This design was run with modified .lib files in place of the original ASAP7 PDK's. Gate delays, capacitances and power were changed (see the excerpt below), so these are not the results of the original ASAP7. The PDK's .lef, .gds and wire RC files are unchanged.

===== config.mk =====
export PLATFORM = asap7
export DESIGN_NAME = alu_mc
export DESIGN_NICKNAME = d
export VERILOG_FILES = /design/src/rtl/alu_mc.sv
export SDC_FILE = /design/constraint.sdc
export NUM_CORES = 1
export LEC_CHECK = 0
export BC_NLDM_LIB_FILES = /design/modified/asap7sc7p5t_AO_RVT_FF_nldm_211120.lib /design/modified/asap7sc7p5t_INVBUF_RVT_FF_nldm_220122.lib /design/modified/asap7sc7p5t_OA_RVT_FF_nldm_211120.lib /design/modified/asap7sc7p5t_SIMPLE_RVT_FF_nldm_211120.lib /design/modified/asap7sc7p5t_SEQ_RVT_FF_nldm_220123.lib
export BUFFER_PORTS_ARGS = -buffer_cell BUFx2_ASAP7_75t_R
export CAP_MARGIN = 20
export CORE_UTILIZATION = 56
export CORNER = BC
export DETAILED_ROUTE_END_ITERATION = 7
export PLACE_DENSITY = 0.85
export SETUP_SLACK_MARGIN = 10.0
export SYNTH_ARGS = -nofsm -noshare
export SYNTH_HDL_FRONTEND = slang
export SYNTH_SLANG_ARGS = --single-unit

===== constraint.sdc =====
# times in ps, capacitances in fF
create_clock -name clock -period 622 [get_ports clock]
set_input_delay 62.2 -clock clock [delete_from_list [all_inputs] [get_ports clock]]
set_output_delay 62.2 -clock clock [all_outputs]
set_load 5 [all_outputs]

===== src/rtl/alu_mc.sv =====
// alu_mc: multi-cycle ALU for the Armv4 datapath.
// Executes the 16 data-processing opcodes in one cycle and MUL/MLA by an
// iterative shift-add multiplier, under a start/done handshake. The NZCV
// flags live here so ADC/SBC/RSC see the true architectural carry.
module alu_mc #(
   parameter int WIDTH = 32,
   parameter int CW    = 6
) (
   input  logic             clock,
   input  logic             reset,
   input  logic             start,
   input  logic [8:0]       alucontrol,
   input  logic [WIDTH-1:0] srca,
   input  logic [WIDTH-1:0] srcb,
   input  logic [WIDTH-1:0] srcc,
   output logic             busy,
   output logic             done,
   output logic [WIDTH-1:0] aluresult,
   output logic             result_we,
   output logic             illegal,
   output logic [3:0]       aluflags
);

   typedef enum logic [1:0] {
      ST_IDLE,
      ST_MUL,
      ST_DONE
   } state_t;

   // alucontrol layout: {mul, 2'b00, I, cmd[3:0], S}
   localparam int CTL_MUL = 8;

   state_t           r_state;
   logic [CW-1:0]    r_cnt;
   logic [WIDTH-1:0] r_a;       // operand a; doubles as the shifting multiplicand
   logic [WIDTH-1:0] r_b;       // operand b; doubles as the shifting multiplier
   logic [WIDTH-1:0] r_prod;
   logic             r_mul;
   logic [3:0]       r_cmd;
   logic             r_s;
   logic             r_busy;
   logic             r_done;
   logic [WIDTH-1:0] r_result;
   logic             r_we;
   logic             r_illegal;
   logic [3:0]       r_flags;   // {N, Z, C, V}

   logic [WIDTH-1:0] w_x;
   logic [WIDTH-1:0] w_y;
   logic             w_cin;
   logic             w_arith;
   logic [WIDTH-1:0] w_logic;
   logic [WIDTH:0]   w_sum;
   logic [WIDTH-1:0] w_res;
   logic             w_v;
   logic             w_test;
   logic             w_mul_illegal;
   logic             w_mul_legal_in;
   logic [2:0]       w_unused_ctl;

   // The zero bits and the immediate flag do not affect execution.
   assign w_unused_ctl = alucontrol[7:5];

   // Route operands to the shared adder, or pick the logical result.
   always_comb begin
      // NOTE: every signal gets a default first, so no path through the case
      // can leave a latch behind.
      w_x     = r_a;
      w_y     = r_b;
      w_cin   = 1'b0;
      w_arith = 1'b0;
      w_logic = '0;
      case (r_cmd)
         4'h0, 4'h8: w_logic = r_a & r_b;                 // AND, TST
         4'h1, 4'h9: w_logic = r_a ^ r_b;                 // EOR, TEQ
         4'h2, 4'hA: begin                                // SUB, CMP
            w_y     = ~r_b;
            w_cin   = 1'b1;
            w_arith = 1'b1;
         end
         4'h3: begin                                      // RSB
            w_x     = r_b;
            w_y     = ~r_a;
            w_cin   = 1'b1;
            w_arith = 1'b1;
         end
         4'h4, 4'hB: w_arith = 1'b1;                      // ADD, CMN
         4'h5: begin                                      // ADC
            w_cin   = r_flags[1];
            w_arith = 1'b1;
         end
         4'h6: begin                                      // SBC: a + ~b + C
            w_y     = ~r_b;
            w_cin   = r_flags[1];
            w_arith = 1'b1;
         end
         4'h7: begin                                      // RSC: b + ~a + C
            w_x     = r_b;
            w_y     = ~r_a;
            w_cin   = r_flags[1];
            w_arith = 1'b1;
         end
         4'hC: w_logic = r_a | r_b;                       // ORR
         4'hD: w_logic = r_b;                             // MOV
         4'hE: w_logic = r_a & ~r_b;                      // BIC
         4'hF: w_logic = ~r_b;                            // MVN
      endcase
   end

   // The carry out of the extra top bit is C; for subtracts it is NOT borrow.
   assign w_sum = {1'b0, w_x} + {1'b0, w_y} + {{WIDTH{1'b0}}, w_cin};
   assign w_res = w_arith ? w_sum[WIDTH-1:0] : w_logic;
   assign w_v   = (w_x[WIDTH-1] == w_y[WIDTH-1]) && (w_sum[WIDTH-1] != w_x[WIDTH-1]);

   assign w_test         = (r_cmd[3:2] == 2'b10);                 // TST/TEQ/CMP/CMN
   assign w_mul_illegal  = r_mul && (r_cmd[3:1] != 3'b000);
   assign w_mul_legal_in = alucontrol[CTL_MUL] && (alucontrol[4:2] == 3'b000);

   // Control FSM, multiplier datapath and all registered outputs.
   always_ff @(posedge clock) begin
      if (reset) begin
         // NOTE: the operand and product registers are deliberately not reset;
         // they are always loaded at the accepting edge before anything reads them.
         r_state   <= ST_IDLE;
         r_cnt     <= '0;
         r_busy    <= 1'b0;
         r_done    <= 1'b0;
         r_result  <= '0;
         r_we      <= 1'b0;
         r_illegal <= 1'b0;
         r_flags   <= 4'b0000;
         r_mul     <= 1'b0;
         r_cmd     <= 4'h0;
         r_s       <= 1'b0;
      end else begin
         // NOTE: non-blocking assignments throughout, so every register here
         // sees its neighbours' pre-edge values regardless of statement order.
         r_done    <= 1'b0;
         r_illegal <= 1'b0;
         case (r_state)
            ST_IDLE: begin
               if (start) begin
                  r_a    <= srca;
                  r_b    <= srcb;
                  r_mul  <= alucontrol[CTL_MUL];
                  r_cmd  <= alucontrol[4:1];
                  r_s    <= alucontrol[0];
                  r_prod <= (alucontrol[4:1] == 4'h1) ? srcc : '0;
                  r_cnt  <= '0;
                  if (w_mul_legal_in) begin
                     r_state <= ST_MUL;
                     r_busy  <= 1'b1;
                  end else begin
                     r_state <= ST_DONE;
                  end
               end
            end

            ST_MUL: begin
               if (r_b[0]) begin
                  r_prod <= r_prod + r_a;
               end
               r_a   <= r_a << 1;
               r_b   <= r_b >> 1;
               r_cnt <= r_cnt + CW'(1);
               if (r_cnt == CW'(WIDTH - 1)) begin
                  r_state <= ST_DONE;
                  r_busy  <= 1'b0;
               end
            end

            ST_DONE: begin
               r_done  <= 1'b1;
               r_state <= ST_IDLE;
               if (w_mul_illegal) begin
                  r_result  <= '0;
                  r_we      <= 1'b0;
                  r_illegal <= 1'b1;
               end else if (r_mul) begin
                  r_result <= r_prod;
                  r_we     <= 1'b1;
                  if (r_s) begin
                     r_flags[3:2] <= {r_prod[WIDTH-1], (r_prod == '0)};
                  end
               end else begin
                  r_result <= w_res;
                  r_we     <= ~w_test;
                  if (r_s || w_test) begin
                     r_flags[3:2] <= {w_res[WIDTH-1], (w_res == '0)};
                     if (w_arith) begin
                        r_flags[1:0] <= {w_sum[WIDTH], w_v};
                     end
                  end
               end
            end

            default: r_state <= ST_IDLE;
         endcase
      end
   end

   assign busy      = r_busy;
   assign done      = r_done;
   assign aluresult = r_result;
   assign result_we = r_we;
   assign illegal   = r_illegal;
   assign aluflags  = r_flags;

endmodule


===== asap7_excerpts/config.mk =====
# Some lines of asap7/config.mk
# The design's config.mk overrides what is set with ?=.
export DONT_USE_CELLS          = *x1p*_ASAP7* *xp*_ASAP7*
export DONT_USE_CELLS          += SDF* ICG*
export IO_PLACER_H             ?= M4
export IO_PLACER_V             ?= M5
export MIN_ROUTING_LAYER       ?= M2
export MIN_CLK_ROUTING_LAYER   ?= M4
export MAX_ROUTING_LAYER       ?= M7

===== asap7_excerpts/tech.lef =====
# Some lines of asap7/lef/asap7_tech_1x_201209.lef
LAYER M1
  TYPE ROUTING ;
  DIRECTION VERTICAL ;
  PITCH 0.036 ;
  WIDTH 0.018 ;
END M1
LAYER M2
  TYPE ROUTING ;
  DIRECTION HORIZONTAL ;
  WIDTH 0.018 ;
  PITCH 0.045 0.036 ;
END M2
LAYER M3
  TYPE ROUTING ;
  DIRECTION VERTICAL ;
  PITCH 0.036 ;
  WIDTH 0.018 ;
END M3
LAYER M4
  TYPE ROUTING ;
  DIRECTION HORIZONTAL ;
  PITCH 0.048 ;
  WIDTH 0.024 ;
END M4
LAYER M5
  TYPE ROUTING ;
  DIRECTION VERTICAL ;
  PITCH 0.048 ;
  WIDTH 0.024 ;
END M5
LAYER M6
  TYPE ROUTING ;
  DIRECTION HORIZONTAL ;
  PITCH 0.064 ;
  WIDTH 0.032 ;
END M6
LAYER M7
  TYPE ROUTING ;
  DIRECTION VERTICAL ;
  PITCH 0.064 ;
  WIDTH 0.032 ;
  TYPE ROUTING ;
  DIRECTION VERTICAL ;
END M7
# Some lines of asap7/lef/asap7sc7p5t_28_R_1x_220121a.lef
SITE asap7sc7p5t
  CLASS CORE ;
  SIZE 0.054 BY 0.270 ;
END asap7sc7p5t

===== asap7_excerpts/setRC.tcl =====
# Some lines of asap7/setRC.tcl
# Resistance in kohm and capacitance in fF, per um of wire. Final timing uses extracted values instead.
set_layer_rc -layer M2 -resistance 4.62311E-02 -capacitance 1.84542E-01
set_layer_rc -layer M3 -resistance 3.63251E-02 -capacitance 1.53955E-01
set_layer_rc -layer M4 -resistance 2.03083E-02 -capacitance 1.89434E-01
set_layer_rc -layer M5 -resistance 1.93005E-02 -capacitance 1.71593E-01
set_layer_rc -layer M6 -resistance 1.18619E-02 -capacitance 1.76146E-01
set_layer_rc -layer M7 -resistance 1.25311E-02 -capacitance 1.47030E-01
set_wire_rc -signal -resistance 3.23151E-02 -capacitance 1.73323E-01
set_wire_rc -clock -resistance 5.13971E-02 -capacitance 1.44549E-01

===== asap7_excerpts/modified/cells.lib =====
/* modified .lib (not the original values) */
/* Excerpt of the modified library that the flow read. It holds, for a selection of cell families,
   the type with the most instances after synthesis (run 1). It also covers part of the worst setup
   path after synthesis (run 1). Some of that path's arcs have their delay table, with only the
   index points near the path's slews and loads. Of an arc's conditions, only those that set its
   delay on the path are kept. The other tables are samples, cut to their first index points. All
   files have the units and conditions of the first. Other cells, attributes and tables are omitted.
   */
/* /design/modified/asap7sc7p5t_AO_RVT_FF_nldm_211120.lib (modified) */
library (asap7sc7p5t_AO_RVT_FF_nldm_211120) {
  delay_model : table_lookup;
  capacitive_load_unit (1,ff);
  leakage_power_unit : "1pW";
  time_unit : "1ps";
  voltage_unit : "1V";
  input_threshold_pct_fall : 50;
  input_threshold_pct_rise : 50;
  nom_voltage : 0.77;
  output_threshold_pct_fall : 50;
  output_threshold_pct_rise : 50;
  slew_lower_threshold_pct_fall : 10;
  slew_lower_threshold_pct_rise : 10;
  slew_upper_threshold_pct_fall : 90;
  slew_upper_threshold_pct_rise : 90;
  lu_table_template (delay_template_7x7_x1) {
    variable_1 : input_net_transition;
    variable_2 : total_output_net_capacitance;
  }
  cell (AO21x1_ASAP7_75t_R) {
    area : 0.08748;
    leakage_power () {
      value : 124.663;
    }
    pin (Y) {
      direction : output;
      function : "(A1 * A2) + (B)";
    }
    pin (A1) {
      direction : input;
      capacitance : 0.483606;
    }
    pin (A2) {
      direction : input;
      capacitance : 0.494655;
    }
    pin (B) {
      direction : input;
      capacitance : 0.494881;
    }
  }
  cell (AOI21x1_ASAP7_75t_R) {
    area : 0.11664;
    pin (Y) {
      direction : output;
      function : "(!A1 * !B) + (!A2 * !B)";
      timing () {
        related_pin : "A1";
        timing_sense : negative_unate;
        timing_type : combinational;
        cell_rise (delay_template_7x7_x1) {
          index_1 ("10, 20, 40");
          index_2 ("0.72, 1.44, 2.88");
          values ( \
            "7.33489, 9.1627, 12.6449", \
            "8.66425, 10.8193, 14.6772", \
            "10.6867, 13.2846, 17.8259" \
          );
        }
      }
    }
    pin (A1) {
      direction : input;
      capacitance : 0.967036;
    }
    pin (A2) {
      direction : input;
      capacitance : 0.850021;
    }
    pin (B) {
      direction : input;
      capacitance : 0.968464;
    }
  }
}
/* /design/modified/asap7sc7p5t_INVBUF_RVT_FF_nldm_220122.lib (modified) */
library (asap7sc7p5t_INVBUF_RVT_FF_nldm_211120) {
  lu_table_template (delay_template_7x7_x1) {
    variable_1 : input_net_transition;
    variable_2 : total_output_net_capacitance;
  }
  power_lut_template (power_template_7x7_x1) {
    variable_1 : input_transition_time;
    variable_2 : total_output_net_capacitance;
  }
  cell (BUFx2_ASAP7_75t_R) {
    area : 0.0729;
    leakage_power () {
      value : 151.343;
    }
    pin (Y) {
      direction : output;
      function : "A";
      internal_power () {
        related_pin : "A";
        rise_power (power_template_7x7_x1) {
          index_1 ("5, 10");
          index_2 ("1.44, 2.88, 5.76");
          values ( \
            "0.34472, 0.360451, 0.377148", \
            "0.334401, 0.348099, 0.363995" \
          );
        }
      }
    }
    pin (A) {
      direction : input;
      capacitance : 0.502027;
    }
  }
  cell (BUFx3_ASAP7_75t_R) {
    area : 0.08748;
    pin (Y) {
      direction : output;
      function : "A";
      timing () {
        related_pin : "A";
        timing_sense : positive_unate;
        timing_type : combinational;
        cell_fall (delay_template_7x7_x1) {
          index_1 ("10, 20");
          index_2 ("2.88, 5.76, 11.52, 23.04");
          values ( \
            "24.0252, 28.2522, 35.7396, 49.9198", \
            "28.8308, 33.0658, 40.5731, 54.742" \
          );
        }
      }
    }
    pin (A) {
      direction : input;
      capacitance : 0.603356;
    }
  }
  cell (INVx1_ASAP7_75t_R) {
    area : 0.04374;
    leakage_power () {
      value : 91.9777;
    }
    pin (Y) {
      direction : output;
      function : "!A";
      timing () {
        related_pin : "A";
        timing_sense : negative_unate;
        timing_type : combinational;
        cell_rise (delay_template_7x7_x1) {
          index_1 ("20, 40");
          index_2 ("0.72, 1.44, 2.88, 5.76");
          values ( \
            "11.3791, 15.1365, 21.0573, 31.018", \
            "15.1732, 20.1559, 28.0873, 40.0973" \
          );
        }
      }
    }
    pin (A) {
      direction : input;
      capacitance : 0.724739;
    }
  }
}
/* /design/modified/asap7sc7p5t_OA_RVT_FF_nldm_211120.lib (modified) */
library (asap7sc7p5t_OA_RVT_FF_nldm_211120) {
  lu_table_template (delay_template_7x7_x1) {
    variable_1 : input_net_transition;
    variable_2 : total_output_net_capacitance;
  }
  cell (OA211x2_ASAP7_75t_R) {
    area : 0.11664;
    leakage_power () {
      value : 164.805;
    }
    pin (Y) {
      direction : output;
      function : "(A1 * B * C) + (A2 * B * C)";
      timing () {
        related_pin : "A2";
        timing_sense : positive_unate;
        timing_type : combinational;
        cell_rise (delay_template_7x7_x1) {
          index_1 ("10, 20, 40");
          index_2 ("1.44, 2.88");
          values ( \
            "28.5603, 32.6227", \
            "32.5823, 36.6171", \
            "38.4989, 42.6355" \
          );
        }
      }
    }
    pin (A1) {
      direction : input;
      capacitance : 0.373405;
    }
    pin (A2) {
      direction : input;
      capacitance : 0.393589;
    }
    pin (B) {
      direction : input;
      capacitance : 0.301542;
    }
    pin (C) {
      direction : input;
      capacitance : 0.30861;
    }
  }
}
/* /design/modified/asap7sc7p5t_SIMPLE_RVT_FF_nldm_211120.lib (modified) */
library (asap7sc7p5t_SIMPLE_RVT_FF_nldm_250407) {
  lu_table_template (delay_template_7x7) {
    variable_1 : input_net_transition;
    variable_2 : total_output_net_capacitance;
  }
  power_lut_template (power_template_7x7) {
    variable_1 : input_transition_time;
    variable_2 : total_output_net_capacitance;
  }
  cell (AND3x1_ASAP7_75t_R) {
    area : 0.08748;
    cell_leakage_power : 116.068;
    leakage_power () {
      value : 116.068;
    }
    pin (Y) {
      direction : output;
      function : "(A * B * C)";
    }
    pin (A) {
      direction : input;
      capacitance : 0.56839;
    }
    pin (B) {
      direction : input;
      capacitance : 0.532829;
    }
    pin (C) {
      direction : input;
      capacitance : 0.561513;
    }
  }
  cell (AND4x1_ASAP7_75t_R) {
    area : 0.10206;
    pin (Y) {
      direction : output;
      function : "(A * B * C * D)";
      timing () {
        related_pin : "C";
        timing_sense : positive_unate;
        timing_type : combinational;
        cell_rise (delay_template_7x7) {
          index_1 ("5, 10, 20");
          index_2 ("0.72, 1.44");
          values ( \
            "28.8701, 32.7948", \
            "29.8925, 33.8205", \
            "31.8463, 35.7642" \
          );
        }
      }
    }
    pin (A) {
      direction : input;
      capacitance : 0.572103;
    }
    pin (B) {
      direction : input;
      capacitance : 0.534057;
    }
    pin (C) {
      direction : input;
      capacitance : 0.532537;
    }
    pin (D) {
      direction : input;
      capacitance : 0.548149;
    }
  }
  cell (FAx1_ASAP7_75t_R) {
    area : 0.20412;
    pin (CON) {
      direction : output;
      function : "(!A * !B) + (!A * !CI) + (!B * !CI)";
      timing () {
        related_pin : "CI";
        timing_sense : negative_unate;
        timing_type : combinational;
        when : "(A * !B)";
        cell_fall (delay_template_7x7) {
          index_1 ("20, 40");
          index_2 ("0.72, 1.44");
          values ( \
            "13.8107, 16.6553", \
            "17.3311, 21.081" \
          );
        }
      }
    }
    pin (SN) {
      direction : output;
      function : "(A * B * !CI) + (A * !B * CI) + (!A * B * CI) + (!A * !B * !CI)";
    }
    pin (A) {
      direction : input;
      capacitance : 2.08415;
    }
    pin (B) {
      direction : input;
      capacitance : 2.28682;
    }
    pin (CI) {
      direction : input;
      capacitance : 1.68432;
    }
  }
  cell (MAJx2_ASAP7_75t_R) {
    area : 0.13122;
    cell_leakage_power : 219.756;
    leakage_power () {
      value : 219.756;
    }
    pin (Y) {
      direction : output;
      function : "(A * B) + (A * C) + (B * C)";
    }
    pin (A) {
      direction : input;
      capacitance : 0.673291;
    }
    pin (B) {
      direction : input;
      capacitance : 1.27571;
    }
    pin (C) {
      direction : input;
      capacitance : 1.0986;
    }
  }
  cell (NAND2x1_ASAP7_75t_R) {
    area : 0.08748;
    cell_leakage_power : 175.255;
    leakage_power () {
      value : 175.255;
    }
    pin (Y) {
      direction : output;
      function : "(!A) + (!B)";
      timing () {
        related_pin : "A";
        timing_sense : negative_unate;
        timing_type : combinational;
        cell_rise (delay_template_7x7) {
          index_1 ("5, 10");
          index_2 ("0.72, 1.44, 2.88");
          values ( \
            "7.057, 8.87905, 12.4209", \
            "8.54852, 10.3815, 13.9474" \
          );
        }
      }
    }
    pin (A) {
      direction : input;
      capacitance : 1.0574;
    }
    pin (B) {
      direction : input;
      capacitance : 1.05894;
    }
  }
  cell (NOR2x1_ASAP7_75t_R) {
    area : 0.08748;
    cell_leakage_power : 100.003;
    leakage_power () {
      value : 100.003;
    }
    pin (Y) {
      direction : output;
      function : "(!A * !B)";
      timing () {
        related_pin : "A";
        timing_sense : negative_unate;
        timing_type : combinational;
        cell_rise (delay_template_7x7) {
          index_1 ("5, 10");
          index_2 ("0.72, 1.44");
          values ( \
            "6.72714, 8.60009", \
            "7.93548, 9.86821" \
          );
        }
      }
    }
    pin (A) {
      direction : input;
      capacitance : 1.00228;
    }
    pin (B) {
      direction : input;
      capacitance : 1.01585;
    }
  }
  cell (OR3x1_ASAP7_75t_R) {
    area : 0.08748;
    cell_leakage_power : 107.026;
    leakage_power () {
      value : 107.026;
    }
    pin (Y) {
      direction : output;
      function : "(A) + (B) + (C)";
      timing () {
        related_pin : "A";
        timing_sense : positive_unate;
        timing_type : combinational;
        cell_fall (delay_template_7x7) {
          index_1 ("5, 10");
          index_2 ("0.72, 1.44, 2.88");
          values ( \
            "18.5391, 21.1804, 25.5611", \
            "19.8075, 22.439, 26.8264" \
          );
        }
      }
    }
    pin (A) {
      direction : input;
      capacitance : 0.627547;
    }
    pin (B) {
      direction : input;
      capacitance : 0.58866;
    }
    pin (C) {
      direction : input;
      capacitance : 0.620417;
    }
  }
  cell (XNOR2x2_ASAP7_75t_R) {
    area : 0.16038;
    cell_leakage_power : 267.051;
    leakage_power () {
      value : 267.051;
    }
    pin (Y) {
      direction : output;
      function : "(A * B) + (!A * !B)";
      timing () {
        related_pin : "A";
        timing_sense : non_unate;
        timing_type : combinational;
        cell_rise (delay_template_7x7) {
          index_1 ("5, 10, 20");
          index_2 ("1.44, 2.88");
          values ( \
            "18.0397, 20.0123", \
            "19.0449, 21.0222", \
            "20.8042, 22.779" \
          );
        }
      }
      internal_power () {
        related_pin : "B";
        rise_power (power_template_7x7) {
          index_1 ("5, 10, 20");
          index_2 ("1.44, 2.88");
          values ( \
            "1.81939, 1.8481", \
            "1.80201, 1.829", \
            "1.79147, 1.81901" \
          );
        }
      }
    }
    pin (A) {
      direction : input;
      capacitance : 1.10388;
    }
    pin (B) {
      direction : input;
      capacitance : 1.03463;
    }
  }
}
/* /design/modified/asap7sc7p5t_SEQ_RVT_FF_nldm_220123.lib (modified) */
library (asap7sc7p5t_SEQ_RVT_FF_nldm_220123) {
  lu_table_template (delay_template_7x7) {
    variable_1 : input_net_transition;
    variable_2 : total_output_net_capacitance;
  }
  power_lut_template (passive_power_template_7x1) {
    variable_1 : input_transition_time;
  }
  cell (DFFHQNx1_ASAP7_75t_R) {
    area : 0.2916;
    leakage_power () {
      value : 250.159;
    }
    pin (QN) {
      direction : output;
      function : "IQN";
      timing () {
        related_pin : "CLK";
        timing_sense : non_unate;
        timing_type : rising_edge;
        cell_fall (delay_template_7x7) {
          index_1 ("5, 10");
          index_2 ("0.72, 1.44");
          values ( \
            "50.9092, 56.5466", \
            "53.3187, 58.961" \
          );
        }
      }
    }
    pin (CLK) {
      direction : input;
      capacitance : 0.53767;
      internal_power () {
        when : "(!D * !QN)";
        fall_power (passive_power_template_7x1) {
          index_1 ("5, 10");
          values ( \
            "1.05111, 1.04263" \
          );
        }
      }
    }
    pin (D) {
      direction : input;
      capacitance : 0.639991;
    }
    ff (IQN,IQNN) {
      clocked_on : "CLK";
      next_state : "!D";
    }
  }
}

(results with the modified .lib)
# Word-level counts from Yosys, hierarchy flattened
# Cells that the tools add are included.
# word_totals
out_inout_bits,40
elab_cells,119
in_bits,108
ff_bits,150
# op_classes
eq_ne,27
add_sub_neg,4
mux,34
n_reduce_logical,28
bitwise,11
# ops
operator,n
2-to-1 mux 32 bit,9
case mux 32 bit (2 select lines),4
case mux 32 bit (6 select lines),1
bitwise AND 32 bit,2
logical NOT 32 bit,2
NOT 32 bit,2
adder 32 x 32 -> 33 bit,1
adder 33 x 1 -> 33 bit,1
adder 32 bit,1
== test 4 bit (second input constant),8
OR 32 bit,1
XOR 32 bit,1
== test 4 x 3 -> 1 bit (second input constant),4
2-to-1 mux 2 bit,6
case mux 6 bit (2 select lines),1
AND reduction 4 bit,3
OR reduction 3 bit,3
== test 4 x 1 -> 1 bit (second input constant),2
== test 4 x 2 -> 1 bit (second input constant),2
2-to-1 mux 1 bit,8
!= test 2 bit (second input constant),4
OR reduction 2 bit,4
OR reduction 8 bit,1
adder 6 x 1 -> 6 bit (second input constant),1
other kinds (21),32

# Logic depth before layout (Yosys ltp)
# Gate-level depths: netlist (run 1).
# depth
depth_word,10
mapped_depth,23
mapped_depth_nobuf,17

# Least setup slack after synthesis (run 1)
# Ideal clock, no wire load.
# synth_timing
path_kind,flip-flop to flip-flop
start,reg r_cmd[0]
end,"reg r_flags[2], in the netlist aluflags[2]"
arrival_ps,645.0
setup_ps,23.8
path_stages_with_launch,23
slack_ps,-46.8
path_buffers,7
synth_period_minus_slack_ps,668.8
required_ps,598.2
cell_sequence,DFFHQNx1 > BUFx6f > BUFx3 > BUFx2 > BUFx2 > BUFx2 > BUFx2 > AO21x1 > OAI22x1 > FAx1 > INVx1 > FAx1 > OA211x2 > BUFx6f > OR3x1 > AOI21x1 > OA211x2 > AND5x1 > OA21x2 > AND4x1 > AND4x1 > AND5x1 > AO31x2
# synth_via
elab_chain_len,9
elab_cells_between_ends,34
cone_classes,add/sub: 2; eq/ne: 15; mux: 8; reduce/logical: 9
# synth_lines
item,line,text
from (decl),39,logic [3:0] r_cmd;
from (signal assigned),146,r_cmd <= alucontrol[4:1];
== test 4 x 3 -> 1 bit (tied with other cells),73,case (r_cmd)
OR reduction 3 bit (no source line) / OR reduction 2 bit (equally long branches),-,
case mux 32 bit (2 select lines) / 2-to-1 mux 32 bit (equally long branches),73,
adder 32 x 32 -> 33 bit,111,"assign w_sum = {1'b0, w_x} + {1'b0, w_y} + {{WIDTH{1'b0}}, w_cin};"
adder 33 x 1 -> 33 bit,111,
2-to-1 mux 32 bit *,112,assign w_res = w_arith ? w_sum[WIDTH-1:0] : w_logic;
logical NOT 32 bit *,189,"r_flags[3:2] <= {w_res[WIDTH-1], (w_res == '0)};"
2-to-1 mux 4 bit *,188,if (r_s || w_test) begin
2-to-1 mux 2 bit *,179,end else if (r_mul) begin
to (signal assigned),183,"r_flags[3:2] <= {r_prod[WIDTH-1], (r_prod == '0)};"
to (signal assigned),189,
to (decl),46,logic [3:0] r_flags;
# Mark *: on every way between the ends. The rest lies on a longest branch, timed or not. The select of a mux whose other input is x is not followed.
# A chain may end at the register's enable or synchronous reset.

# Worst setup path after layout (run 1)
# layout_timing
start,reg r_cmd[1]
end,"reg r_flags[2], in the netlist aluflags[2]"
# layout_via
elab_chain_len,9
elab_cells_between_ends,38
cone_classes,add/sub: 2; eq/ne: 15; mux: 8; bitwise: 1; reduce/logical: 12
# layout_lines
item,line
== test 4 x 3 -> 1 bit (tied with other cells),73
OR reduction 3 bit (no source line) / OR reduction 2 bit (equally long branches),-
case mux 32 bit (2 select lines) / 2-to-1 mux 32 bit (equally long branches),73
adder 32 x 32 -> 33 bit,111
adder 33 x 1 -> 33 bit,111
2-to-1 mux 32 bit,112
logical NOT 32 bit,189
2-to-1 mux 4 bit,188
2-to-1 mux 2 bit,179
# Several ways; a longest one is shown, not always the timed one. The select of a mux whose other input is x is not followed.

# The excerpt's cells in the synthesized netlist (run 1)
# synth_cell_usage
lib_cell,n,total_area_um2
BUFx2,247,18.006
INVx1,183,8.004
AO21x1,173,15.134
DFFHQNx1,150,43.740
OA211x2,147,17.146
NAND2x1,139,12.160
XNOR2x2,113,18.123
AOI21x1,98,11.431
AND3x1,88,7.698
OR3x1,70,6.124
AND4x1,46,4.695
NOR2x1,38,3.324
MAJx2,31,4.068
BUFx3,15,1.312
FAx1,4,0.816
other types (31),636,79.811
all cells,2178,251.592

# Slew, load and delay along the worst setup path after synthesis (run 1)
# Ideal clock, no wire load.
# synth_path_start
path_kind,flip-flop to flip-flop
launch_clock_arrival_ps,0.0
# synth_arcs
lib_cell,arc,edges,in_slew_ps,fanout,output_load_fF,arc_delay_ps,out_arrival_ps
DFFHQNx1,CLK->QN,rise->fall,0.0,1,1.16,51.9,51.9
BUFx6f,A->Y,fall->fall,24.6,6,5.08,29.2,81.1
BUFx3,A->Y,fall->fall,12.9,10,6.09,30.1,111.2
BUFx2,A->Y,fall->fall,20.8,10,4.98,36.4,147.7
BUFx2,A->Y,fall->fall,24.4,10,5.08,38.0,185.7
BUFx2,A->Y,fall->fall,25.0,10,4.51,37.1,222.7
BUFx2,A->Y,fall->fall,23.0,10,5.85,39.0,261.8
AO21x1,A1->Y,fall->fall,27.7,1,0.76,18.5,280.3
OAI22x1,B1->Y,fall->rise,7.2,1,1.68,17.2,297.5
FAx1,CI->CON,rise->fall,34.1,2,1.40,19.6,317.0
INVx1,A->Y,fall->rise,25.8,1,2.08,19.5,336.5
FAx1,A->CON,rise->fall,24.4,2,1.39,16.1,352.6
OA211x2,A1->Y,fall->fall,22.7,1,1.16,36.3,388.9
BUFx6f,A->Y,fall->fall,15.0,5,3.12,23.4,412.3
OR3x1,A->Y,fall->fall,9.7,1,0.97,20.6,433.0
AOI21x1,A1->Y,fall->rise,10.1,2,0.80,7.5,440.5
OA211x2,A2->Y,rise->rise,14.4,1,0.49,27.7,468.2
AND5x1,E->Y,rise->rise,10.5,1,0.44,39.8,508.0
OA21x2,B->Y,rise->rise,14.6,1,0.53,23.2,531.2
AND4x1,C->Y,rise->rise,8.9,1,0.53,28.6,559.8
AND4x1,C->Y,rise->rise,12.6,1,0.45,28.9,588.8
AND5x1,D->Y,rise->rise,12.0,1,0.90,41.5,630.3
AO31x2,A3->Y,rise->rise,18.1,1,0.64,14.7,645.0
# synth_capture
arrival_ps,645.0
required_ps,598.2
slack_ps,-46.8

(results with the modified .lib)
==> key figures, run 1 <==
Worst setup path
  • CP Capture Type: flop
  • Reg-to-Reg Start: r_cmd[1]
  • Crit path launch: r_cmd[1]
  • Worst setup SP type: flop
  • Largest stage delay, worst path: 92 ps
  • Worst EP required: roughly 720 ps
  • Cell family with most CP delay: compound AO/OA/AOI/OAI gates
  • Worst Path Max Fanout: 22
  • Buf+Inv Stages, Crit Path: 2
  • Critical path cell sequence: INVx2 -> BUFx3 -> AND2x4 -> XNOR2x2 -> AND2x2 -> AND3x1 -> AOI211x1 -> OA22x2 -> OA211x2 -> OA211x2 -> XOR2x2 -> OA21x2 -> AND5x1 -> AO31x2
  • Most used cell, CP: OA211x2
  • Crit-path slowest cell: DFFHQNx2
  • Critical Setup Path Class: reg2reg
  • Critical Path AT: 684 ps

Detailed routing
  • DR WL M3: 3.330 mm
  • Final ANT Viol Nets: 0
  • M4 routed WL: 900 um
  • DRT Pass-1 Iters: 4
  • Vias per inst: between 8 and 9
  • Drt total wl: 6.517 mm
  • WL M2: 2.073 mm
  • Vias: 21643
  • DRT iter0 DRCs: roughly 670
  • Drt drc: 0
  • Drt wl/cell: 2.685 um

Clock tree
  • Clk root buf: BUFx4
  • Clock Pin Slew Worst Setup and Hold Paths: 22 ps
  • H-tree levels: 4
  • CTS max path bufs: 2
  • Buffer count from post-CTS setup fixing: 0
  • CTS tree: done
  • Cts bufs inserted: 17
  • CTS-repair resized insts: 0
  • Latest clock arrival within the worst-skew pair: 110 ps
  • Clk sinks: 150

Floorplanning
  • FP Rows: 78
  • Core area: between 400 and 500 um^2
  • Die H: 23.20 um
  • # IOs: 148
  • Chip width: 23.20 um
  • Die area: roughly 540 um^2
  • Initial Util: 0.5644

GRT
  • Total track usage: 0.1420
  • First-pass GRT wire length: 9.873 mm
  • Grt total ovfl: 0
  • Vias in the first global route: 18860
  • Largest net degree at the start of global routing: 66

Final layout
  • Commonest non-fill, non-tap cell in the layout: BUFx2
  • Commonest cells after routing, fill and taps aside: BUFx2, INVx1, AO21x1
  • Ant. Diodes: 0
  • Share of cells above drive strength 1: 0.4491
  • Final #Nets: 2370
  • Synth-to-Final Area Change: 5.790%
  • Filler cell count: 2106

STA
  • Hold slack final: 4.262 ps
  • Final Skew: 10.56 ps
  • Worst Tran Pin Value: 190.2 ps
  • Final setup viols: 0
  • Max Clock Freq: around 1700 MHz
  • Fin crit share: 0.9468
  • Fin. Hold Viols: 0
  • Max-slew violations: 0
  • Post-route minimum period: between 500 and 600 ps
  • Setup TNS: 0 ps
  • RSZ-0062 raised after global routing: false
  • Rel. slew slack: 0.4057

Hold path
  • Hold_sp: srcb[20]
  • Hold Path Class: in2reg

Logic synthesis
  • Synthesis Warnings: 1
  • Mapped Cells: 2178
  • Seq/Total Area, Yosys: 0.1739
  • Dominant synthesized flop cell: DFFHQNx1
  • Syn Nets: 2290
  • Cell Area, Synth: about 250 um^2
  • Synth Register Bits: 150
  • Synth async-reset ratio: 0
  • Synth Area per Inst: 0.1155 um^2
  • Unique masters post-synth: 46

Power and ir drop
  • Leak pwr: 0.3013 uW
  • Pwr per Cell Area: 10860 nW/um^2
  • Maximum vdd drop: about 4.8 mV

Placement
  • PortBufs: 144
  • GP Congestion: between 0.6 and 0.7
  • Detail Placement HPWL: between 4 and 5 mm

Job
  • Max-cap violation count: 0

Status
  • Status: complete, no violations
tightest hold or removal path: stages:
cell and delay (ps):
BUFx2 16, BUFx2 21, NAND2x1 7, OA211x2 23
AOI21x1 5
sequential cells by signal, summed over array words and instances, names as in the netlist:
signal	count
busy	1
r_cmd	4
aluresult	32
aluflags	4
r_b	32
r_state	2
result_we	1
r_a	32
done	1
illegal	1
r_cnt	6
r_prod	32
r_mul	1
r_s	1
metrics by stage:
step	instances	total power [uW]	setup slack, ps	utilization	instance area (um^2)
finish	2427	2890	33.10	0.5970	266.2
global route	2427	2947	26.15	0.5970	266.2
detailed placement	2263	2411	36.96	0.5639	251.4
CTS	2413	2866	40.33	0.5947	265.1
floorplan	2178	2293	11.07	-	252.7
global placement	2263	2389	40.54	0.5639	251.4
power breakdown:
part / internal [uW] / switching, uW / total (uW)
clock network: 280 / 170 / 451
logic: 1090 / 596 / 1680
registers: 632 / 125 / 756
cell usage after synthesis (12+ instances only):
master | n | area, um^2
DFFHQNx1 | 150 | 43.74
MAJx2 | 31 | 4.068
AND5x1 | 24 | 2.799
BUFx2 | 247 | 18.01
XOR2x2 | 51 | 8.179
AO22x1 | 21 | 2.756
OA31x2 | 12 | 2.624
NAND2x1 | 139 | 12.16
AND2x2 | 87 | 7.611
AND3x1 | 88 | 7.698
XNOR2x2 | 113 | 18.12
AO32x1 | 32 | 3.732
AO221x1 | 52 | 7.582
AO21x1 | 173 | 15.13
OR5x1 | 12 | 1.400
AOI21x1 | 98 | 11.43
AND4x1 | 46 | 4.695
OAI21x1 | 52 | 6.065
AO31x2 | 14 | 3.266
NOR2x1 | 38 | 3.324
OR4x1 | 24 | 2.449
OA211x2 | 147 | 17.15
OA21x2 | 127 | 12.96
INVx1 | 183 | 8.004
OR3x1 | 70 | 6.124
AOI211x1 | 16 | 2.799
BUFx3 | 15 | 1.312
OR2x2 | 40 | 3.499
metal layers:
layer,part of all wire,global-route usage
M2,0.32,0.3183
M3,0.51,0.3023
M4,0.14,0.03334
M5,0.030,0.03286
M6,0.0017,0
M7,0.00046,0
layout make-up:
type / count / area, um^2 / area share
clock buffers: 20 / 3.762 / 0.01413
clock inverters: 12 / 1.385 / 0.005204
inverters: 185 / 8.121 / 0.03051
multi-input cells: 1571 / 179.1 / 0.6729
flip-flops and latches: 150 / 43.78 / 0.1645
well taps: 156 / 4.549 / 0.01709
repair buffers: 333 / 25.46 / 0.09565
final timing paths:
path	slack, ps	to	depth (start not counted)
max	33	aluflags[2]	14
min	4	r_b[20]	5
min reg2reg	57	aluresult[11]	1
max reg2reg	33	aluflags[2]	14
kinds of logic (layout without fill, tap and decap cells):
| logic type | count (synthesis) | after routing | share of synthesized area |
|---|---|---|---|
| DFF | 150 | 150 | 0.1739 |
| buffers and inverters | 457 | 550 | 0.1150 |
| and+or+nand+nor | 581 | 581 | 0.2140 |
| xor gates and xnor gates | 164 | 164 | 0.1045 |
| adders and majority gates | 35 | 35 | 0.01941 |
| AOI/OAI and AO/OA | 791 | 791 | 0.3732 |
timing repair:
action                                  CTS  global route
endpoints found under the hold margin   115            14
endpoints found under the setup margin    0             0
hold buffers                            118            14
No activity file was read; power rests on OpenSTA's default activity.
==> run 2: changes to the inputs <==
--- a/config.mk
+++ b/config.mk
@@ -8,10 +8,10 @@
 export BC_NLDM_LIB_FILES = /design/modified/asap7sc7p5t_AO_RVT_FF_nldm_211120.lib /design/modified/asap7sc7p5t_INVBUF_RVT_FF_nldm_220122.lib /design/modified/asap7sc7p5t_OA_RVT_FF_nldm_211120.lib /design/modified/asap7sc7p5t_SIMPLE_RVT_FF_nldm_211120.lib /design/modified/asap7sc7p5t_SEQ_RVT_FF_nldm_220123.lib
 export BUFFER_PORTS_ARGS = -buffer_cell BUFx2_ASAP7_75t_R
 export CAP_MARGIN = 20
-export CORE_UTILIZATION = 56
+export CORE_UTILIZATION = 42
 export CORNER = BC
 export DETAILED_ROUTE_END_ITERATION = 7
-export PLACE_DENSITY = 0.85
+export PLACE_DENSITY = 0.73
 export SETUP_SLACK_MARGIN = 10.0
 export SYNTH_ARGS = -nofsm -noshare
 export SYNTH_HDL_FRONTEND = slang
(results with the modified .lib)
==> key figures, run 2 (synthesis results as in run 1) <==
Status
  • Status: complete, no violations

STA
  • Final worst slack: 24.64 ps
  • Final setup viols: 0
  • Fin. Hold Viols: 0
  • Max-slew violations: 0
  • Setup TNS: 0 ps
  • Final Skew: 8.481 ps
  • Max Clock Freq: approximately 1700 MHz
  • Rel. slew slack: 0.3853
  • Post-route minimum period: 597.4 ps
  • Fin crit share: 0.9604
  • RSZ-0062 raised after global routing: false
  • Hold slack final: between 5 and 6 ps
  • Worst Tran Pin Value: 196.7 ps

Worst setup path
  • Critical Setup Path Class: reg2reg
  • Worst Path Max Fanout: 22
  • Critical path cell sequence: INVx2 -> BUFx3 -> AND2x4 -> XNOR2x2 -> AND2x2 -> AND3x1 -> AOI211x1 -> OA22x2 -> OA211x2 -> OA211x2 -> XOR2x2 -> OA21x2 -> AND5x1 -> AO31x2
  • Crit-path slowest cell: DFFHQNx2
  • Worst setup SP type: flop
  • Worst EP required: 707 ps
  • Largest stage delay, worst path: 103 ps
  • CP Capture Type: flop
  • Critical Path AT: 682 ps
  • RR Endpoint: aluflags[2]
  • Crit path capture: aluflags[2]
  • Reg-to-Reg Start: r_cmd[1]
  • Most used cell, CP: OA211x2
  • R2R setup slack: 25 ps
  • Worst reg2reg path depth: 14
  • Crit path launch: r_cmd[1]

Placement
  • GP Congestion: about 0.65
  • Post-place setup slack: 35.57 ps
  • Detail Placement HPWL: between 5 and 6 mm
  • PortBufs: 144
  • Placed Area: 252.1 um^2

Detailed routing
  • Final ANT Viol Nets: 0
  • DRT Pass-1 Iters: 6
  • Drt total wl: around 6.9 mm
  • Drt drc: 0
  • DRT iter0 DRCs: 658
  • Drt wl/cell: around 2.8 um
  • Vias: 21289
  • Vias per inst: approximately 9

Clock tree
  • Clock Pin Slew Worst Setup and Hold Paths: 20 ps
  • CTS max path bufs: 2
  • CTS tree: done
  • Buffer count from post-CTS setup fixing: 0
  • H-tree levels: 4
  • Clk sinks: 150
  • # hold bufs at CTS: 95
  • Cts bufs inserted: 17
  • Latest clock arrival within the worst-skew pair: 99 ps
  • Clk root buf: BUFx8
  • CTS-repair resized insts: 0

Floorplanning
  • Core area: 593.1 um^2
  • Chip width: 26.48 um
  • # IOs: 148
  • Die area: 700.9 um^2
  • Die H: roughly 26 um
  • Initial Util: 0.4242
  • FP Rows: 90

Final layout
  • Share of cells above drive strength 1: 0.4403
  • Ant. Diodes: 0
  • Final #Nets: 2334
  • Commonest cells after routing, fill and taps aside: BUFx2, INVx1, AO21x1
  • Final non-filler cell area: 267.3 um^2
  • Synth-to-Final Area Change: 6.241%
  • Commonest non-fill, non-tap cell in the layout: BUFx2

GRT
  • Vias in the first global route: roughly 19000
  • Largest net degree at the start of global routing: 72
  • Grt total ovfl: 0
  • Total track usage: 0.1153
  • First-pass GRT wire length: 10.26 mm

Power and ir drop
  • Leak pwr: 0.3025 uW
  • Power Total: 3052 uW
  • Pwr per Cell Area: ~11000 nW/um^2
  • Maximum vdd drop: 4.204 mV

Job
  • Max-cap violation count: 0

Hold path
  • Hold Path Class: in2reg
[run 2: changes by cell type in the layout (fill, tap and decap cells not counted), sizes merged]
| cell | before | now |
|---|---|---|
| CKINVDC | 1 | 6 |
| INV | 196 | 193 |
| BUF | 353 | 315 |
[run 2: per-layer routing]
layer | wire length (um) | GRT usage | up-vias
M2 | 2340 | 0.2500 | 11571
M4 | 814 | 0.03423 | 229
M3 | 3469 | 0.2421 | 1636
M1 | - | - | 7851
M6 | 3 | 0 | 0
M5 | 238 | 0.03258 | 2
M7 | 0 | 0 | -
[run 2: worst min-delay path by stage]
| stage | cells past startpoint | endpoint | slack, ps | startpoint |
|---|---|---|---|---|
| floorplan | 1 | aluresult[11] | 53 | aluresult[11] |
| global placement | 1 | aluresult[11] | 56 | aluresult[11] |
| detailed placement | 1 | aluresult[11] | 55 | aluresult[11] |
| CTS | 5 | r_prod[23] | 0.3 | srcc[23] |
| global route | 5 | r_prod[24] | 0.2 | srcc[24] |
| finish | 5 | r_prod[24] | 5 | srcc[24] |
[run 2: through the flow]
| step | instances | utilization |
|---|---|---|
| after floorplan | 2178 | - |
| after global placement | 2286 | 0.4251 |
| after detailed placement | 2286 | 0.4251 |
| after CTS | 2413 | 0.4504 |
| after global routing | 2415 | 0.4507 |
| final | 2415 | 0.4507 |
[run 2: final cells by class]
type / instances / area, um^2
well taps: 180 / 5.249
inverters: 185 / 8.121
clock buffers: 18 / 5.453
flip-flops and latches: 150 / 43.78
multi-input cells: 1571 / 179.1
repair buffers: 297 / 22.93
fillers: 2831 / 325.8
clock inverters: 14 / 2.654
[run 2: critical path: cells and delay by family, from the launching register on]
family / cells / cell delay, ps
and+or+nand+nor: 4 / 155
buffers and inverters: 2 / 71
AOI/OAI and AO/OA: 6 / 191
xor gates and xnor gates: 2 / 54
DFF: 1 / 103
[run 2: power by group]
| group | internal (uW) | switching [uW] | total (uW) |
|---|---|---|---|
| sequential | 633 | 123 | 756 |
| combinational | 1080 | 600 | 1680 |
| clock | 416 | 198 | 614 |
| total | 2130 | 921 | 3050 |
==> run 3: changes to the inputs <==
--- a/config.mk
+++ b/config.mk
@@ -11,7 +11,7 @@
 export CORE_UTILIZATION = 42
 export CORNER = BC
 export DETAILED_ROUTE_END_ITERATION = 7
-export PLACE_DENSITY = 0.73
+export PLACE_DENSITY = 0.71
 export SETUP_SLACK_MARGIN = 10.0
 export SYNTH_ARGS = -nofsm -noshare
 export SYNTH_HDL_FRONTEND = slang
==> constraint.sdc (replaced) <==
# times in ps, capacitances in fF
create_clock -name clock -period 730 [get_ports clock]
set_input_delay 73 -clock clock [delete_from_list [all_inputs] [get_ports clock]]
set_output_delay 73 -clock clock [all_outputs]
set_load 5 [all_outputs]
(results with the modified .lib)
==> key figures, run 3 (synthesis results as in run 1) <==
Detailed routing
  • Vias: 20754
  • DRT iter0 DRCs: 672
  • DR WL M3: 3.333 mm
  • M4 routed WL: 850 um
  • Drt total wl: 6.733 mm
  • DRT Pass-1 Iters: 5
  • Drt wl/cell: about 2.9 um
  • Drt drc: 0
  • WL M2: 2.320 mm
  • Final ANT Viol Nets: 0
  • Vias per inst: approximately 9

Final layout
  • Synth-to-Final Area Change: 3.159%
  • Commonest non-fill, non-tap cell in the layout: INVx1
  • Layout Cells excl Fill: roughly 2300
  • Share of cells above drive strength 1: 0.4139
  • Final #Nets: between 2000 and 2500
  • Layout Utilization: 0.4376
  • Ant. Diodes: 0
  • Commonest cells after routing, fill and taps aside: INVx1, AO21x1, BUFx2

Placement
  • PortBufs: 144
  • Inst Count DP: 2258
  • GP Congestion: 0.6192
  • Post-place setup slack: 99.08 ps
  • Detail Placement HPWL: 4.909 mm

Worst setup path
  • CP Capture Type: flop
  • Most used cell, CP: AND3x1
  • Crit-path slowest cell: DFFHQNx2
  • Worst reg2reg path depth: 16
  • Largest stage delay, worst path: 116 ps
  • Worst setup SP type: flop
  • R2R setup slack: roughly 89 ps
  • RR Endpoint: aluflags[2]
  • Reg-to-Reg Start: r_cmd[0]
  • Worst EP required: 816 ps
  • Buf+Inv Stages, Crit Path: 2
  • Critical Setup Path Class: reg2reg
  • Crit path capture: aluflags[2]
  • Cell family with most CP delay: simple AND/OR/NAND/NOR gates
  • Worst Path Max Fanout: 21
  • Crit path depth: 16
  • Critical path cell sequence: NOR2x1 -> BUFx3 -> AND3x1 -> AO21x1 -> INVx1 -> FAx1 -> OA21x2 -> AND3x1 -> AND3x1 -> OA211x2 -> AND5x1 -> OA21x2 -> AND4x1 -> AND4x1 -> AND5x1 -> AO31x2
  • Critical Path AT: roughly 730 ps
  • Crit path launch: r_cmd[0]

Clock tree
  • H-tree levels: 4
  • Cts bufs inserted: 17
  • Buffer count from post-CTS setup fixing: 0
  • CTS-repair resized insts: 0
  • Latest clock arrival within the worst-skew pair: 99 ps
  • CTS tree: done
  • Clock Pin Slew Worst Setup and Hold Paths: 19 ps
  • Clk root buf: BUFx8
  • Clk sinks: 150
  • # hold bufs at CTS: 24
  • CTS max path bufs: 2

Hold path
  • Hold Path Class: in2reg
  • Hold_sp: srca[0]

Status
  • Status: complete, no violations

Power and ir drop
  • Int Pwr: around 1800 uW
  • Leak pwr: 0.2936 uW
  • Comb pwr share: 0.539
  • Clk network pwr share: 0.206
  • Switching share of power: 0.3036
  • Maximum vdd drop: 3.147 mV
  • Pwr per Cell Area: 9967 nW/um^2
  • NetSw: 785.5 uW
  • Register share of total power: 0.255

STA
  • Setup TNS: 0 ps
  • Worst Tran Pin Value: 313.9 ps
  • Max-slew violations: 0
  • Fin. Hold Viols: 0
  • Hold slack final: approximately 4.5 ps
  • Final setup viols: 0
  • Final worst slack: 88.72 ps
  • RSZ-0062 raised after global routing: false
  • Post-route minimum period: between 600 and 700 ps
  • Rel. slew slack: 0.01897
  • Max Clock Freq: 1559 MHz
  • Final Skew: 8.387 ps
  • Fin crit share: 0.8785

Floorplanning
  • FP Rows: 90
  • # IOs: 148
  • Initial Util: 0.4242
  • Chip width: 26.48 um
  • Die H: 26.48 um
  • Core area: 593.1 um^2
  • Die area: 700.9 um^2

GRT
  • Total track usage: 0.1126
  • Vias in the first global route: 18108
  • Largest net degree at the start of global routing: 88
  • First-pass GRT wire length: 10.01 mm
  • Grt total ovfl: 0

Job
  • Max-cap violation count: 0
run 3: changes by cell type in the layout (fill, tap and decap cells not counted), moves of 2 or more:
cell,change
BUFx2,-72
CKINVDCx5p33,-2
BUFx6f,-4
INVx6,+2
BUFx3,-24
INVx5,-2
INVx2,-2
INVx8,+2
run 3: worst min-delay path by stage:
| stage | depth (start not counted) | slack (ps) | end |
|---|---|---|---|
| final | 3 | 5 | r_a[0] |
| after global routing | 3 | 0.3 | r_prod[5] |
| after CTS | 3 | 0.003 | r_prod[7] |
| after detailed placement | 1 | 56 | aluresult[11] |
| after global placement | 1 | 56 | aluresult[11] |
| after floorplan | 1 | 53 | aluresult[11] |
run 3: layer usage:
| metal | vias to the layer above | part of all wire | track usage |
|---|---|---|---|
| M1 | 7653 | - | - |
| M2 | 11239 | 0.34 | 0.2539 |
| M3 | 1643 | 0.50 | 0.2314 |
| M4 | 215 | 0.13 | 0.03071 |
| M5 | 4 | 0.033 | 0.02938 |
| M6 | 0 | 0.00059 | 0.00008877 |
| M7 | - | 0 | 0.0003186 |
run 3: through the flow:
step	total power (uW)	cell area (um^2)
after global placement	2036	249.3
final	2587	259.5
after CTS	2578	259.1
after global routing	2642	259.5
after detailed placement	2050	249.3
after floorplan	1948	251.6
run 3: final cells by class:
cell class              instances  area (um^2)
clock inverters                14        2.624
multi-input cells            1571        179.0
clock buffers                  18        5.453
inverters                     185        8.121
well taps                     180        5.249
flip-flops and latches        150        43.78
fillers                      2933        333.6
repair buffers                198        15.32
run 3: power by group through the flow:
stage	sequential [uW]	clock, uW	combinational (uW)
finish	659	533	1390
global route	664	549	1430
CTS	658	537	1380
detailed placement	674	0	1380
global placement	673	0	1360
floorplan	577	0	1370
run 3: worst register-to-register path: cells and delay by family (launching register included):
| family | cells | stage delay, ps |
|---|---|---|
| and+or+nand+nor | 8 | 297 |
| buffers and inverters | 2 | 74 |
| DFF | 1 | 116 |
| AOI/OAI and AO/OA | 5 | 113 |
| adders and majority gates | 1 | 32 |
